## config.mk

```make
export PLATFORM = ihp-sg13g2
export DESIGN_NAME = decoder_flat
export DESIGN_NICKNAME = d
export VERILOG_FILES = /design/src/rtl/decoder_pkg.sv /design/src/rtl/decoder_if.sv /design/src/rtl/decoder_hold_timer.sv /design/src/rtl/decoder.sv /design/src/flat_wrapper.sv
export SDC_FILE = /design/constraint.sdc
export NUM_CORES = 1
export LEC_CHECK = 0
export ABC_AREA = 1
export BUFFER_PORTS_ARGS = -buffer_cell sg13g2_buf_2
export CAP_MARGIN = 20
export CORE_AREA = 18 18 81 84
export CTS_BUF_LIST = sg13g2_buf_8
export DETAILED_ROUTE_END_ITERATION = 8
export DIE_AREA = 0 0 99 102
export PLACE_DENSITY = 0.41
export SLEW_MARGIN = 10
export SYNTH_ARGS = -nofsm -noshare
export SYNTH_HDL_FRONTEND = slang
export SYNTH_SLANG_ARGS = --single-unit
```

## constraint.sdc

```tcl
create_clock -name clk -period 2.2 [get_ports clk]
set_input_delay 0.44 -clock clk [delete_from_list [all_inputs] [get_ports clk]]
set_output_delay 0.44 -clock clk [all_outputs]
set_load 0.02 [all_outputs]
```

## src/rtl/decoder_pkg.sv

```systemverilog
// Shared types and constants for the 2-to-4 decoder link.
package decoder_pkg;

  typedef enum logic {
    ST_IDLE,
    ST_HOLD
  } state_t;

  localparam logic [1:0] CODE_A = 2'b11;
  localparam logic [1:0] CODE_B = 2'b10;
  localparam logic [1:0] CODE_C = 2'b01;
  localparam logic [1:0] CODE_D = 2'b00;

  localparam int unsigned MAX_HOLD = 255;

  // One-hot result ordered {a, b, c, d}.
  function automatic logic [3:0] decode_code(input logic [1:0] code);
    logic [3:0] lines;
    lines = '0;
    case (code)
      CODE_A:  lines = 4'b1000;
      CODE_B:  lines = 4'b0100;
      CODE_C:  lines = 4'b0010;
      default: lines = 4'b0001;
    endcase
    return lines;
  endfunction

endpackage

```

## src/rtl/decoder_if.sv

```systemverilog
// Encoded-code input and one-hot output bundle; p/err exist only with DECODER_PARITY_EN.
interface decoder_if;
  logic in_valid;
  logic in_ready;
  logic x;
  logic y;
  logic a;
  logic b;
  logic c;
  logic d;
  logic out_valid;
`ifdef DECODER_PARITY_EN
  logic p;
  logic err;

  modport master (
    output in_valid, x, y, p,
    input  in_ready, a, b, c, d, out_valid, err
  );

  modport slave (
    input  in_valid, x, y, p,
    output in_ready, a, b, c, d, out_valid, err
  );
`else
  modport master (
    output in_valid, x, y,
    input  in_ready, a, b, c, d, out_valid
  );

  modport slave (
    input  in_valid, x, y,
    output in_ready, a, b, c, d, out_valid
  );
`endif
endinterface

```

## src/rtl/decoder_hold_timer.sv

```systemverilog
// Down-counter timing one strobe: load sets HOLD_CYCLES-1, en decrements, last flags zero.
module hold_timer #(
  parameter int unsigned HOLD_CYCLES = 4
) (
  input  logic clk,
  input  logic rst,
  input  logic load,
  input  logic en,
  output logic last
);

  localparam int unsigned CNT_W = (HOLD_CYCLES > 1) ? $clog2(HOLD_CYCLES) : 1;
  localparam logic [CNT_W-1:0] RELOAD = CNT_W'(HOLD_CYCLES - 1);

  logic [CNT_W-1:0] cnt;

  always_ff @(posedge clk) begin
    if (rst) begin
      cnt <= '0;
    end else if (load) begin
      cnt <= RELOAD;
    end else if (en && (cnt != '0)) begin
      cnt <= cnt - 1'b1;
    end
  end

  assign last = (cnt == '0);

endmodule

```

## src/rtl/decoder.sv

```systemverilog
// Sequential 2-to-4 decoder emitting a timed one-hot strobe per accepted code.
// Optional even-parity check enabled by DECODER_PARITY_EN.
module decoder
  import decoder_pkg::*;
#(
  parameter int unsigned HOLD_CYCLES = 4
) (
  input  logic       clk,
  input  logic       rst,
  decoder_if.slave   bus
);

  state_t     state, state_nx;
  logic [3:0] lines, lines_nx;
  logic       last;
  logic       accept;
  logic       load;

  assign bus.in_ready = !rst && ((state == ST_IDLE) || last);
  assign accept       = bus.in_valid && bus.in_ready;

`ifdef DECODER_PARITY_EN
  logic perr;
  logic err_q;

  // A parity-failing code completes the handshake but is treated as no code at all.
  assign perr    = accept && (bus.p != (bus.x ^ bus.y));
  assign load    = accept && !perr;
  assign bus.err = err_q;

  always_ff @(posedge clk) begin
    if (rst) err_q <= 1'b0;
    else     err_q <= perr;
  end
`else
  assign load = accept;
`endif

  always_comb begin
    state_nx = state;
    lines_nx = lines;
    case (state)
      ST_IDLE: begin
        if (load) begin
          state_nx = ST_HOLD;
          lines_nx = decode_code({bus.x, bus.y});
        end
      end
      ST_HOLD: begin
        if (last) begin
          if (load) begin
            lines_nx = decode_code({bus.x, bus.y});
          end else begin
            state_nx = ST_IDLE;
            lines_nx = '0;
          end
        end
      end
      default: begin
        state_nx = ST_IDLE;
        lines_nx = '0;
      end
    endcase
  end

  always_ff @(posedge clk) begin
    if (rst) begin
      state <= ST_IDLE;
      lines <= '0;
    end else begin
      state <= state_nx;
      lines <= lines_nx;
    end
  end

  hold_timer #(
    .HOLD_CYCLES(HOLD_CYCLES)
  ) u_timer (
    .clk (clk),
    .rst (rst),
    .load(load),
    .en  (state == ST_HOLD),
    .last(last)
  );

  assign {bus.a, bus.b, bus.c, bus.d} = lines;
  assign bus.out_valid                = |lines;

endmodule

```

## src/flat_wrapper.sv

```systemverilog
// flat-port wrapper written by rule: the top's interface ports become plain ports
module decoder_flat import decoder_pkg::*;
#(
  parameter int unsigned HOLD_CYCLES = 4
)
  (clk, rst, bus_in_valid, bus_x, bus_y, bus_in_ready, bus_a, bus_b, bus_c, bus_d, bus_out_valid);
  decoder_if bus_i ();
  input  logic clk;
  input  logic rst;
  input wire logic [$bits(bus_i.in_valid)-1:0] bus_in_valid;
  input wire logic [$bits(bus_i.x)-1:0] bus_x;
  input wire logic [$bits(bus_i.y)-1:0] bus_y;
  output wire logic [$bits(bus_i.in_ready)-1:0] bus_in_ready;
  output wire logic [$bits(bus_i.a)-1:0] bus_a;
  output wire logic [$bits(bus_i.b)-1:0] bus_b;
  output wire logic [$bits(bus_i.c)-1:0] bus_c;
  output wire logic [$bits(bus_i.d)-1:0] bus_d;
  output wire logic [$bits(bus_i.out_valid)-1:0] bus_out_valid;
  assign bus_i.in_valid = bus_in_valid;
  assign bus_i.x = bus_x;
  assign bus_i.y = bus_y;
  assign bus_in_ready = bus_i.in_ready;
  assign bus_a = bus_i.a;
  assign bus_b = bus_i.b;
  assign bus_c = bus_i.c;
  assign bus_d = bus_i.d;
  assign bus_out_valid = bus_i.out_valid;
  decoder #(.HOLD_CYCLES(HOLD_CYCLES)) u_core (.clk(clk), .rst(rst), .bus(bus_i));
endmodule
```

---- After elaboration in Yosys (flattened, before gate mapping) ----
Cells that the tools add are included.
word-level totals
  input bits .............................. 5
  output and inout port bits .............. 6
  register bits after elaboration ......... 7
operators by class
  multiplexer cells ....................... 10
  equal/unequal tests ..................... 5
  reductions and logical operators ........ 10
  bitwise gates (word level) .............. 1
  add/sub/neg operators ................... 1
operators by type and width
  kind                                              number
  two-way mux 4 bit                                 3
  one-hot mux 4 bit (3 select lines)                1
  one-hot mux 4 bit (2 select lines)                1
  == test 2 bit, second input constant              2
  two-way mux 2 bit                                 2
  nonzero test 2 bit                                2
  OR reduction 4 bit                                1
  logical AND 1 bit                                 3
  == test 2 x 1 -> 1 bit, second input constant     1
  zero test 2 bit                                   1
  two-way mux 1 bit                                 2
  != test 2 x 1 -> 1 bit, second input constant     1
  != test 2 bit, second input constant              1
  one-hot mux 1 bit (2 select lines)                1
  AND reduction 2 bit                               1
  subtractor 2 x 1 -> 2 bit, second input constant  1
  zero test 1 bit                                   1
  logical OR 1 bit                                  1
  inverter 1 bit                                    1

---- Depth between registers and ports, before layout ----
Gate-level depths: netlist of run 1.
  depth after elaboration ................. 7
  mapped depth ............................ 5
  gate-level depth less buffers ........... 5

---- Hierarchy ----
Synthesis of run 1 repeated with hierarchy kept, for this count alone.
second synthesis, totals
  cell total of the unflattened synthesis .. 50
  area, all modules ....................... 700.4 um^2
modules (own cells, without submodules)
  module      cells each  area an instance (um^2)  sequential area each (um^2)  times used
  decoder     38          520.7                    244.9                        1
  hold_timer  12          179.6                    98.0                         1

---- Worst setup path before layout of run 1 ----
OpenSTA, ideal clock, no wires.
  path kind ............................... input port to output port
  start point ............................. in rst
  end point ............................... out bus_in_ready
  data arrival time ....................... 0.586 ns
  stages on the path ...................... 1
  slack ................................... 1.174 ns
  data required time ...................... 1.760 ns
  cell sequence ........................... nor2_1
between the ends
  cells in the longest elaborated chain, start to end .. 2
RTL lines
  what                RTL line            text
  start: declaration  flat_wrapper.sv:9   input logic rst;
  zero test 1 bit     decoder.sv:19       assign bus.in_ready = !rst && ((state == ST_IDLE) || last);
  logical AND 1 bit   decoder.sv:19
  end: declaration    flat_wrapper.sv:13  output wire logic [$bits(bus_i.in_ready)-1:0] bus_in_ready;
No other way between the ends.

---- Final worst setup path of run 1 ----
Ends and elaborated chain as after synthesis.

==> impl_metrics.toml, run 1 <==
[route]
first_iter_violations = 8
drtPass1Iterations = 4
drc = 0
via_per_inst = 5.06
finalWirelength_um = 1220
routedWlPerCell_um = 19.4
num_vias = 319
ant_nets = 0

[die]
placementRows = 17
num_io_pins = 11
die_h_um = 102
fp.dieW_um = 99
tapCellCount = 0
core_area_um2 = 4010
start_util = 0.163
die-area_um2 = 10100

[clock_network]
numCtsBuffers = 3
max-clock-path-buffers = 2
cts-htree-levels = 1
clk_latency_ns = 0.12
cts_tree = "built"
clockRootBuffer = "buf_8"
cts_setup_buffers = 0
cts_resized = 0
clkTransAtPathRegs_ns = 0.02
holdBufCountCts = 0
cts.sinks = 7

[pwr]
ir_worst_vdd_uv = 3960
total_power_mw = 0.366
p_leak_nw = 199
power.density_nw_per_um2 = 424

[timing]
hold_violations = 0
fin_ws_ns = 1.04
slew_headroom = 0.926
clock.fmax_ghz = 0.863
tightest_slew_ns = 0.184
tns_ns = 0
setup_viol = 0
finalCriticalPeriod_ns = 1.16
fin_skew_ns = 0.00254
drv_fanout = 0
fin_crit_sh = 0.527
rsz0062_at_grt = "no"
finalMaxSlewViolations = 0

[yosys]
synthTopCellsByArea = "dfrbpq_1 53%, nand2_1 8.9%, nand3_1 8.3%, a21oi_1 6.9%, nand2_2 6.7%"
ys_warn_count = 1
seq_area_frac_synth = 0.525
syn_inst = 43
ys_ff_latch = 7
yosysTopAreaCell = "dfrbpq_1"
synth_area_um2 = 653
synth.distinct_cells = 13
avgSynthCellArea_um2 = 15.2
synth_top_area_frac = 0.525

[final_layout]
ff_latch_area_um2 = 343
multi_input_area_um2 = 276
final_common_cell = "buf_2"
area_delta_synth_final_pct = 32.2
final_nets = 69
drive_gt1_frac = 0.286
final_cell_mix = "10 x buf_2, 8 x nand2_1, 7 x dfrbpq_1, 7 x tiehi, 6 x nand3_1"
fillers = 291
diodes = 0

[critical_path]
worstPathRequired_ns = 1.76
cp_data_arrival_time_ns = 0.72
crit_path_start_kind = "primary input"
cp_max_fo = 7
crit_type = "in2out"
critical_path.endpoint_type = "output pin"

[flow_run]
maxCapViolCount = 0

[global_routing]
grt_pass1_wl_um = 1910
grt_overflow = 0
grt_pass1_vias = 321
antenna_found_initial = 0
grt_max_degree = 8
grt_use_total = 0.0189

[placed_design]
post-dp-hpwl_um = 985
portBuffers = 10
place_ws_ns = 1.03
place_congestion = 0.453

[hold_path]
hold_class = "reg2reg"

[outcome]
status = "complete, no violations"
path summary, 6_finish.rpt:
path,startpoint,to,slack (ns),depth (start not counted)
max,rst,bus_in_ready,1.04,3
min,u_core.u_timer.cnt[1],u_core.u_timer.cnt[1],0.31,2
max reg2reg,u_core.state,u_core.lines[2],1.33,5
min reg2reg,u_core.u_timer.cnt[1],u_core.u_timer.cnt[1],0.31,2
flip-flops by register name (all words and copies together), names as in the netlist:
signal and cells:
u_core.u_timer.cnt 2, u_core.lines 4, u_core.state 1
worst max-delay path: stages:
cell and delay (ns):
buf_2 0.10, nor2_1 0.07, buf_2 0.10
cells in the mapped netlist (all sizes together):
cell type / count
nor3: 2
nand4: 1
inv: 4
a21oi: 5
or2: 1
dfrbpq: 7
nor2: 3
nand2: 12
tiehi: 1
or4: 1
nand3: 6
cells by family (layout without fill, tap and decap cells):
group,count (synthesis),in the layout,share of synthesized area
and+or+nand+nor,26,26,0.353
DFF,7,7,0.525
AOI/OAI and AO/OA,5,5,0.0694
buffers and inverters,4,18,0.0417
other,1,7,0.0111
cell type report:
type | count | area share
flip-flops and latches | 7 | 0.397
tie cells | 7 | 0.0588
clock buffers | 3 | 0.0819
clock inverters | 1 | 0.00630
multi-input cells | 31 | 0.319
repair buffers | 10 | 0.105
inverters | 4 | 0.0315
report_power, final:
| group | internal (mW) | switching [mW] |
|---|---|---|
| combinational | 0.0145 | 0.0226 |
| clock | 0.101 | 0.0385 |
| sequential | 0.184 | 0.00483 |
layer usage:
layer	routed length, um	vias to the layer above	global-route usage
Metal1	-	181	-
Metal4	13	0	0
Metal2	678	134	0.0447
Metal3	530	4	0.0320
Metal5	0	-	0
stage by stage:
stage / hold WS, ns / cells / area [um^2] / util
finish: 0.314 / 63 / 864 / 0.215
CTS: 0.315 / 63 / 864 / 0.215
floorplan: 0.284 / 49 / 697 / -
global route: 0.336 / 63 / 864 / 0.215
detailed placement: 0.308 / 59 / 787 / 0.196
global placement: 0.298 / 59 / 787 / 0.196
No activity file was read; power rests on OpenSTA's default activity.
==> run 2: changes to the inputs <==
==> constraint.sdc (replaced) <==
create_clock -name clk -period 1.1 [get_ports clk]
set_input_delay 0.22 -clock clk [delete_from_list [all_inputs] [get_ports clk]]
set_output_delay 0.22 -clock clk [all_outputs]
set_load 0.02 [all_outputs]
==> run 2 against run 1 <==
Register-to-register slack got worse by 1.1 ns. Critical path depth rose by 1. Largest cell class unchanged. Highest routed layer unchanged. Via count fell by 6.0%. Count of clock-buffer cells in the layout did not move. Sequential power rose by 99%.
==> impl_metrics.toml, run 2 (synthesis results as in run 1) <==
[clock_network]
cts.sinks = 7
clockRootBuffer = "buf_8"
cts_tree = "built"
max-clock-path-buffers = 2
clkTransAtPathRegs_ns = 0.02
clk_latency_ns = 0.12
cts_setup_buffers = 0
numCtsBuffers = 3
cts_resized = 0
holdBufCountCts = 0
cts-htree-levels = 1

[final_layout]
finish.utilization = 0.215
final_cell_mix = "10 x buf_2, 8 x nand2_1, 7 x dfrbpq_1, 7 x tiehi, 6 x nand3_1"
reg.largest.list = "u_core.lines x4, u_core.u_timer.cnt x2, u_core.state x1"
largest_register_ffs = 4
area_delta_synth_final_pct = 32.2
top_register = "u_core.lines"
drive_gt1_frac = 0.286
final_nets = 69
final_common_cell = "buf_2"
diodes = 0

[timing]
setup_viol = 0
finalMaxSlewViolations = 0
finalCriticalPeriod_ns = 0.894
tns_ns = 0
slew_headroom = 0.925
fin_crit_sh = 0.813
drv_fanout = 0
clock.fmax_ghz = 1.12
hold_violations = 0
tightest_slew_ns = 0.188
rsz0062_at_grt = "no"
fin_skew_ns = 0.00176

[critical_path]
r2r_slack_ns = 0.24
worstPathRequired_ns = 0.88
crit_type = "reg2out"
critical_path.endpoint_type = "output pin"
crit_path_start_kind = "flop"
cp_data_arrival_time_ns = 0.67
cp_max_fo = 5

[hold_path]
hold_class = "in2reg"

[die]
fp.dieW_um = 99
tapCellCount = 0
num_io_pins = 11
start_util = 0.163
die_h_um = 102
core_area_um2 = 4010
placementRows = 17
die-area_um2 = 10100

[pwr]
power.density_nw_per_um2 = 845
p_leak_nw = 197
ir_worst_vdd_uv = 2000

[route]
first_iter_violations = 26
via_per_inst = 4.76
drc = 0
finalWirelength_um = 1180
drtPass1Iterations = 2
ant_nets = 0
num_vias = 300
routedWlPerCell_um = 18.7

[global_routing]
use_metal4 = 0
use_metal2 = 0.0465
grt_busiest_layer = "Metal2"
grt_pass1_vias = 324
antenna_found_initial = 0
use_metal3 = 0.0316
grt_pass1_wl_um = 1920
grt_use_total = 0.0192
grt_overflow = 0
grt_max_degree = 8

[placed_design]
post-dp-hpwl_um = 965
place_congestion = 0.453
portBuffers = 10

[outcome]
status = "complete, no violations"

[flow_run]
maxCapViolCount = 0
[run 2: cell counts in the layout (fill, tap and decap cells not counted)]
Identical to the previous run, type by type.
[run 2: path summary, 6_finish.rpt]
kind                                             from                    end  cells after the start
worst max-delay path                     u_core.state           bus_in_ready                      4
worst min-delay path                              rst        u_core.lines[0]                      2
worst max register to register           u_core.state        u_core.lines[2]                      5
worst min register to register  u_core.u_timer.cnt[1]  u_core.u_timer.cnt[1]                      2
[run 2: area by class of cell]
class,count,area (um^2)
Fill cell,301,3150
Multi-Input combinational cell,31,276
Tie cell,7,50.8
Timing Repair Buffer,10,90.7
Clock inverter,1,5.44
Inverter,4,27.2
Clock buffer,3,70.8
Sequential cell,7,343
[run 2: power by group]
group	total, mW	internal, mW	switching, mW
clock	0.278	0.203	0.0751
sequential	0.377	0.368	0.00919
combinational	0.0743	0.0290	0.0452
[run 2: worst max-delay path, stage by stage (launching register included)]
cell	delay, ns
dfrbpq_1	0.22
nand2_2	0.07
nand2_2	0.08
nor2_1	0.07
buf_2	0.11
[run 2: routing by layer]
metal / vias to the layer above / wire length [um]
Metal1: 181 / -
Metal2: 117 / 687
Metal3: 2 / 486
Metal4: 0 / 7
Metal5: - / 0
[run 2: through the flow]
| stage | power [mW] | instances | area (um^2) | hold WS, ns | worst slack (ns) |
|---|---|---|---|---|---|
| floorplan | 0.426 | 49 | 697 | 0.273 | 0.352 |
| finish | 0.730 | 63 | 864 | 0.284 | 0.206 |
| global placement | 0.455 | 59 | 787 | 0.314 | 0.140 |
| global route | 0.768 | 63 | 864 | 0.288 | 0.120 |
| CTS | 0.741 | 63 | 864 | 0.281 | 0.198 |
| detailed placement | 0.455 | 59 | 787 | 0.305 | 0.170 |
==> run 3: changes to the inputs <==
==> constraint.sdc (replaced) <==
create_clock -name clk -period 0.9 [get_ports clk]
set_input_delay 0.18 -clock clk [delete_from_list [all_inputs] [get_ports clk]]
set_output_delay 0.18 -clock clk [all_outputs]
set_load 0.02 [all_outputs]
==> run 3 against run 2 <==
Design area is 3.6% higher. Sequential share of layout area shrank 1.2 points. Hold slack worse by 0.030 ns. Cell count grew 3.2%. Core utilization grew 0.77 points. Combinational power is 30% higher. Wire length is 11% higher. First-iteration DRC count fell by 85%. Global-route usage is essentially flat. Critical path depth is the same. Clock skew barely moved. Critical path type unchanged. Critical endpoint unchanged.
==> impl_metrics.toml, run 3 (synthesis results as in run 1) <==
[critical_path]
path_common_cell = "nand2_2"
cp_slowest_stage_delay_ns = 0.21
cp_data_arrival_time_ns = 0.67
crit_path_start_kind = "flop"
cp_max_fo = 5
startpoint = "u_core.state"
crit-reg2reg-launch = "u_core.state"
critical_path.endpoint_type = "output pin"
cpMaxStageDelayCell = "dfrbpq_2"
path_cells = "nand2_2 > nand2_2 > nor2_1 > buf_2"
cp_top_family = "simple AND/OR/NAND/NOR gates"
path_buf_inv = 1
worstPathRequired_ns = 0.72
crit_type = "reg2out"
r2r_slack_ns = 0.09

[die]
die-area_um2 = 10100
die_h_um = 102
tapCellCount = 0
placementRows = 17
start_util = 0.163
core_area_um2 = 4010
fp.dieW_um = 99
num_io_pins = 11

[outcome]
status = "complete, no violations"

[global_routing]
grt_max_degree = 7
grt_pass1_vias = 347
antenna_found_initial = 0
grt_use_total = 0.0196
grt_pass1_wl_um = 2070
grt_overflow = 0

[clock_network]
cts_tree = "built"
cts-htree-levels = 1
clockRootBuffer = "buf_8"
clkTransAtPathRegs_ns = 0.02
numCtsBuffers = 3
clk_latency_ns = 0.12
holdBufCountCts = 0
max-clock-path-buffers = 2
cts.sinks = 7

[placed_design]
portBuffers = 10
dp.cells = 61
place_congestion = 0.453
post-dp-hpwl_um = 1020

[pwr]
p_leak_nw = 197
seq_power_share = 0.509
pwr-share-clk = 0.384
ir_worst_vdd_uv = 4110
p_sw_frac = 0.189
total_power_mw = 0.910
power.density_nw_per_um2 = 1020
power_frac_comb = 0.106
p_int_mw = 0.737
p_sw_mw = 0.172

[final_layout]
final_cell_mix = "10 x buf_2, 8 x nand2_1, 7 x tiehi"
fillers = 293
area_delta_synth_final_pct = 36.9
top_register = "u_core.lines"
drive_gt1_frac = 0.323
diodes = 0
final_nets = 71
reg.largest.list = "u_core.lines x4, u_core.u_timer.cnt x2, u_core.state x1"
stdcell_count = 65
final_common_cell = "buf_2"
largest_register_ffs = 4

[timing]
slew_headroom = 0.931
tightest_slew_ns = 0.174
finalMaxSlewViolations = 0
holdWs_ns = 0.254
fin_skew_ns = 0.00183
fin_crit_sh = 0.945
drv_fanout = 0
hold_violations = 0
setup_viol = 0
finalCriticalPeriod_ns = 0.850
clock.fmax_ghz = 1.18

[route]
finalWirelength_um = 1310
top_layer_used = "Metal3"
ant_nets = 0
routedLengthmetal2_um = 812
first_iter_violations = 4
drtPass1Iterations = 4
drc = 0
num_vias = 322
routedWlPerCell_um = 20.1
wl_metal4_um = 0
via_per_inst = 4.95
dr_wl_metal3_um = 494

[hold_path]
hold_class = "in2reg"
hp-start = "bus_in_valid"

[flow_run]
maxCapViolCount = 0
## run 3: cell types whose count changed in the layout (fill, tap and decap cells not counted)
cell / change
dfrbpq_2: +1
nor3_1: -2
nor3_2: +2
buf_1: +2
dfrbpq_1: -1
## run 3: worst min-delay path, cell delays in order
cell and delay, ns:
buf_2 0.07, nor2_1 0.06, nor2_1 0.03
## run 3: path summary, 6_finish.rpt
path / end / cells after the start
setup reg to reg: u_core.lines[1] / 5
hold / removal: u_core.state / 3
hold reg to reg: u_core.u_timer.cnt[1] / 2
setup / recovery: bus_in_ready / 4
## run 3: layout make-up
type / count / area (um^2) / share of cell area
Sequential cell: 7 / 345 / 0.385
Clock buffer: 3 / 70.8 / 0.0791
Multi-Input combinational cell: 31 / 290 / 0.325
Inverter: 4 / 27.2 / 0.0304
Timing Repair Buffer: 12 / 105 / 0.118
Clock inverter: 1 / 5.44 / 0.00609
Tie cell: 7 / 50.8 / 0.0568
## run 3: timing repair
item,4_1_cts,5_1_grt
setup endpoints to repair,0,5
gates resized for setup,0,3
setup buffers,0,0
## run 3: power groups by stage
stage                     clock [mW]  combinational, mW  sequential [mW]
after floorplan                    0             0.0543            0.467
after global placement             0             0.0950            0.466
after detailed placement           0             0.0939            0.465
after CTS                      0.357             0.0942            0.462
after global routing           0.374              0.110            0.466
final                          0.350             0.0969            0.463
## run 3: routing by layer
layer / track usage / vias to the layer above
Metal5: 0 / -
Metal4: 0 / 0
Metal3: 0.0312 / 0
Metal2: 0.0489 / 138
Metal1: - / 184
## run 3: through the flow
stage	util	area, um^2	setup WS (ns)	setup TNS (ns)
3_5_place_dp	0.200	802	0.0451	0
5_1_grt	0.223	894	-0.00420	-0.00420
3_3_place_gp	0.200	802	0.0277	0
6_report	0.223	894	0.0497	0
4_1_cts	0.219	878	0.0320	0
2_1_floorplan	-	697	0.152	0
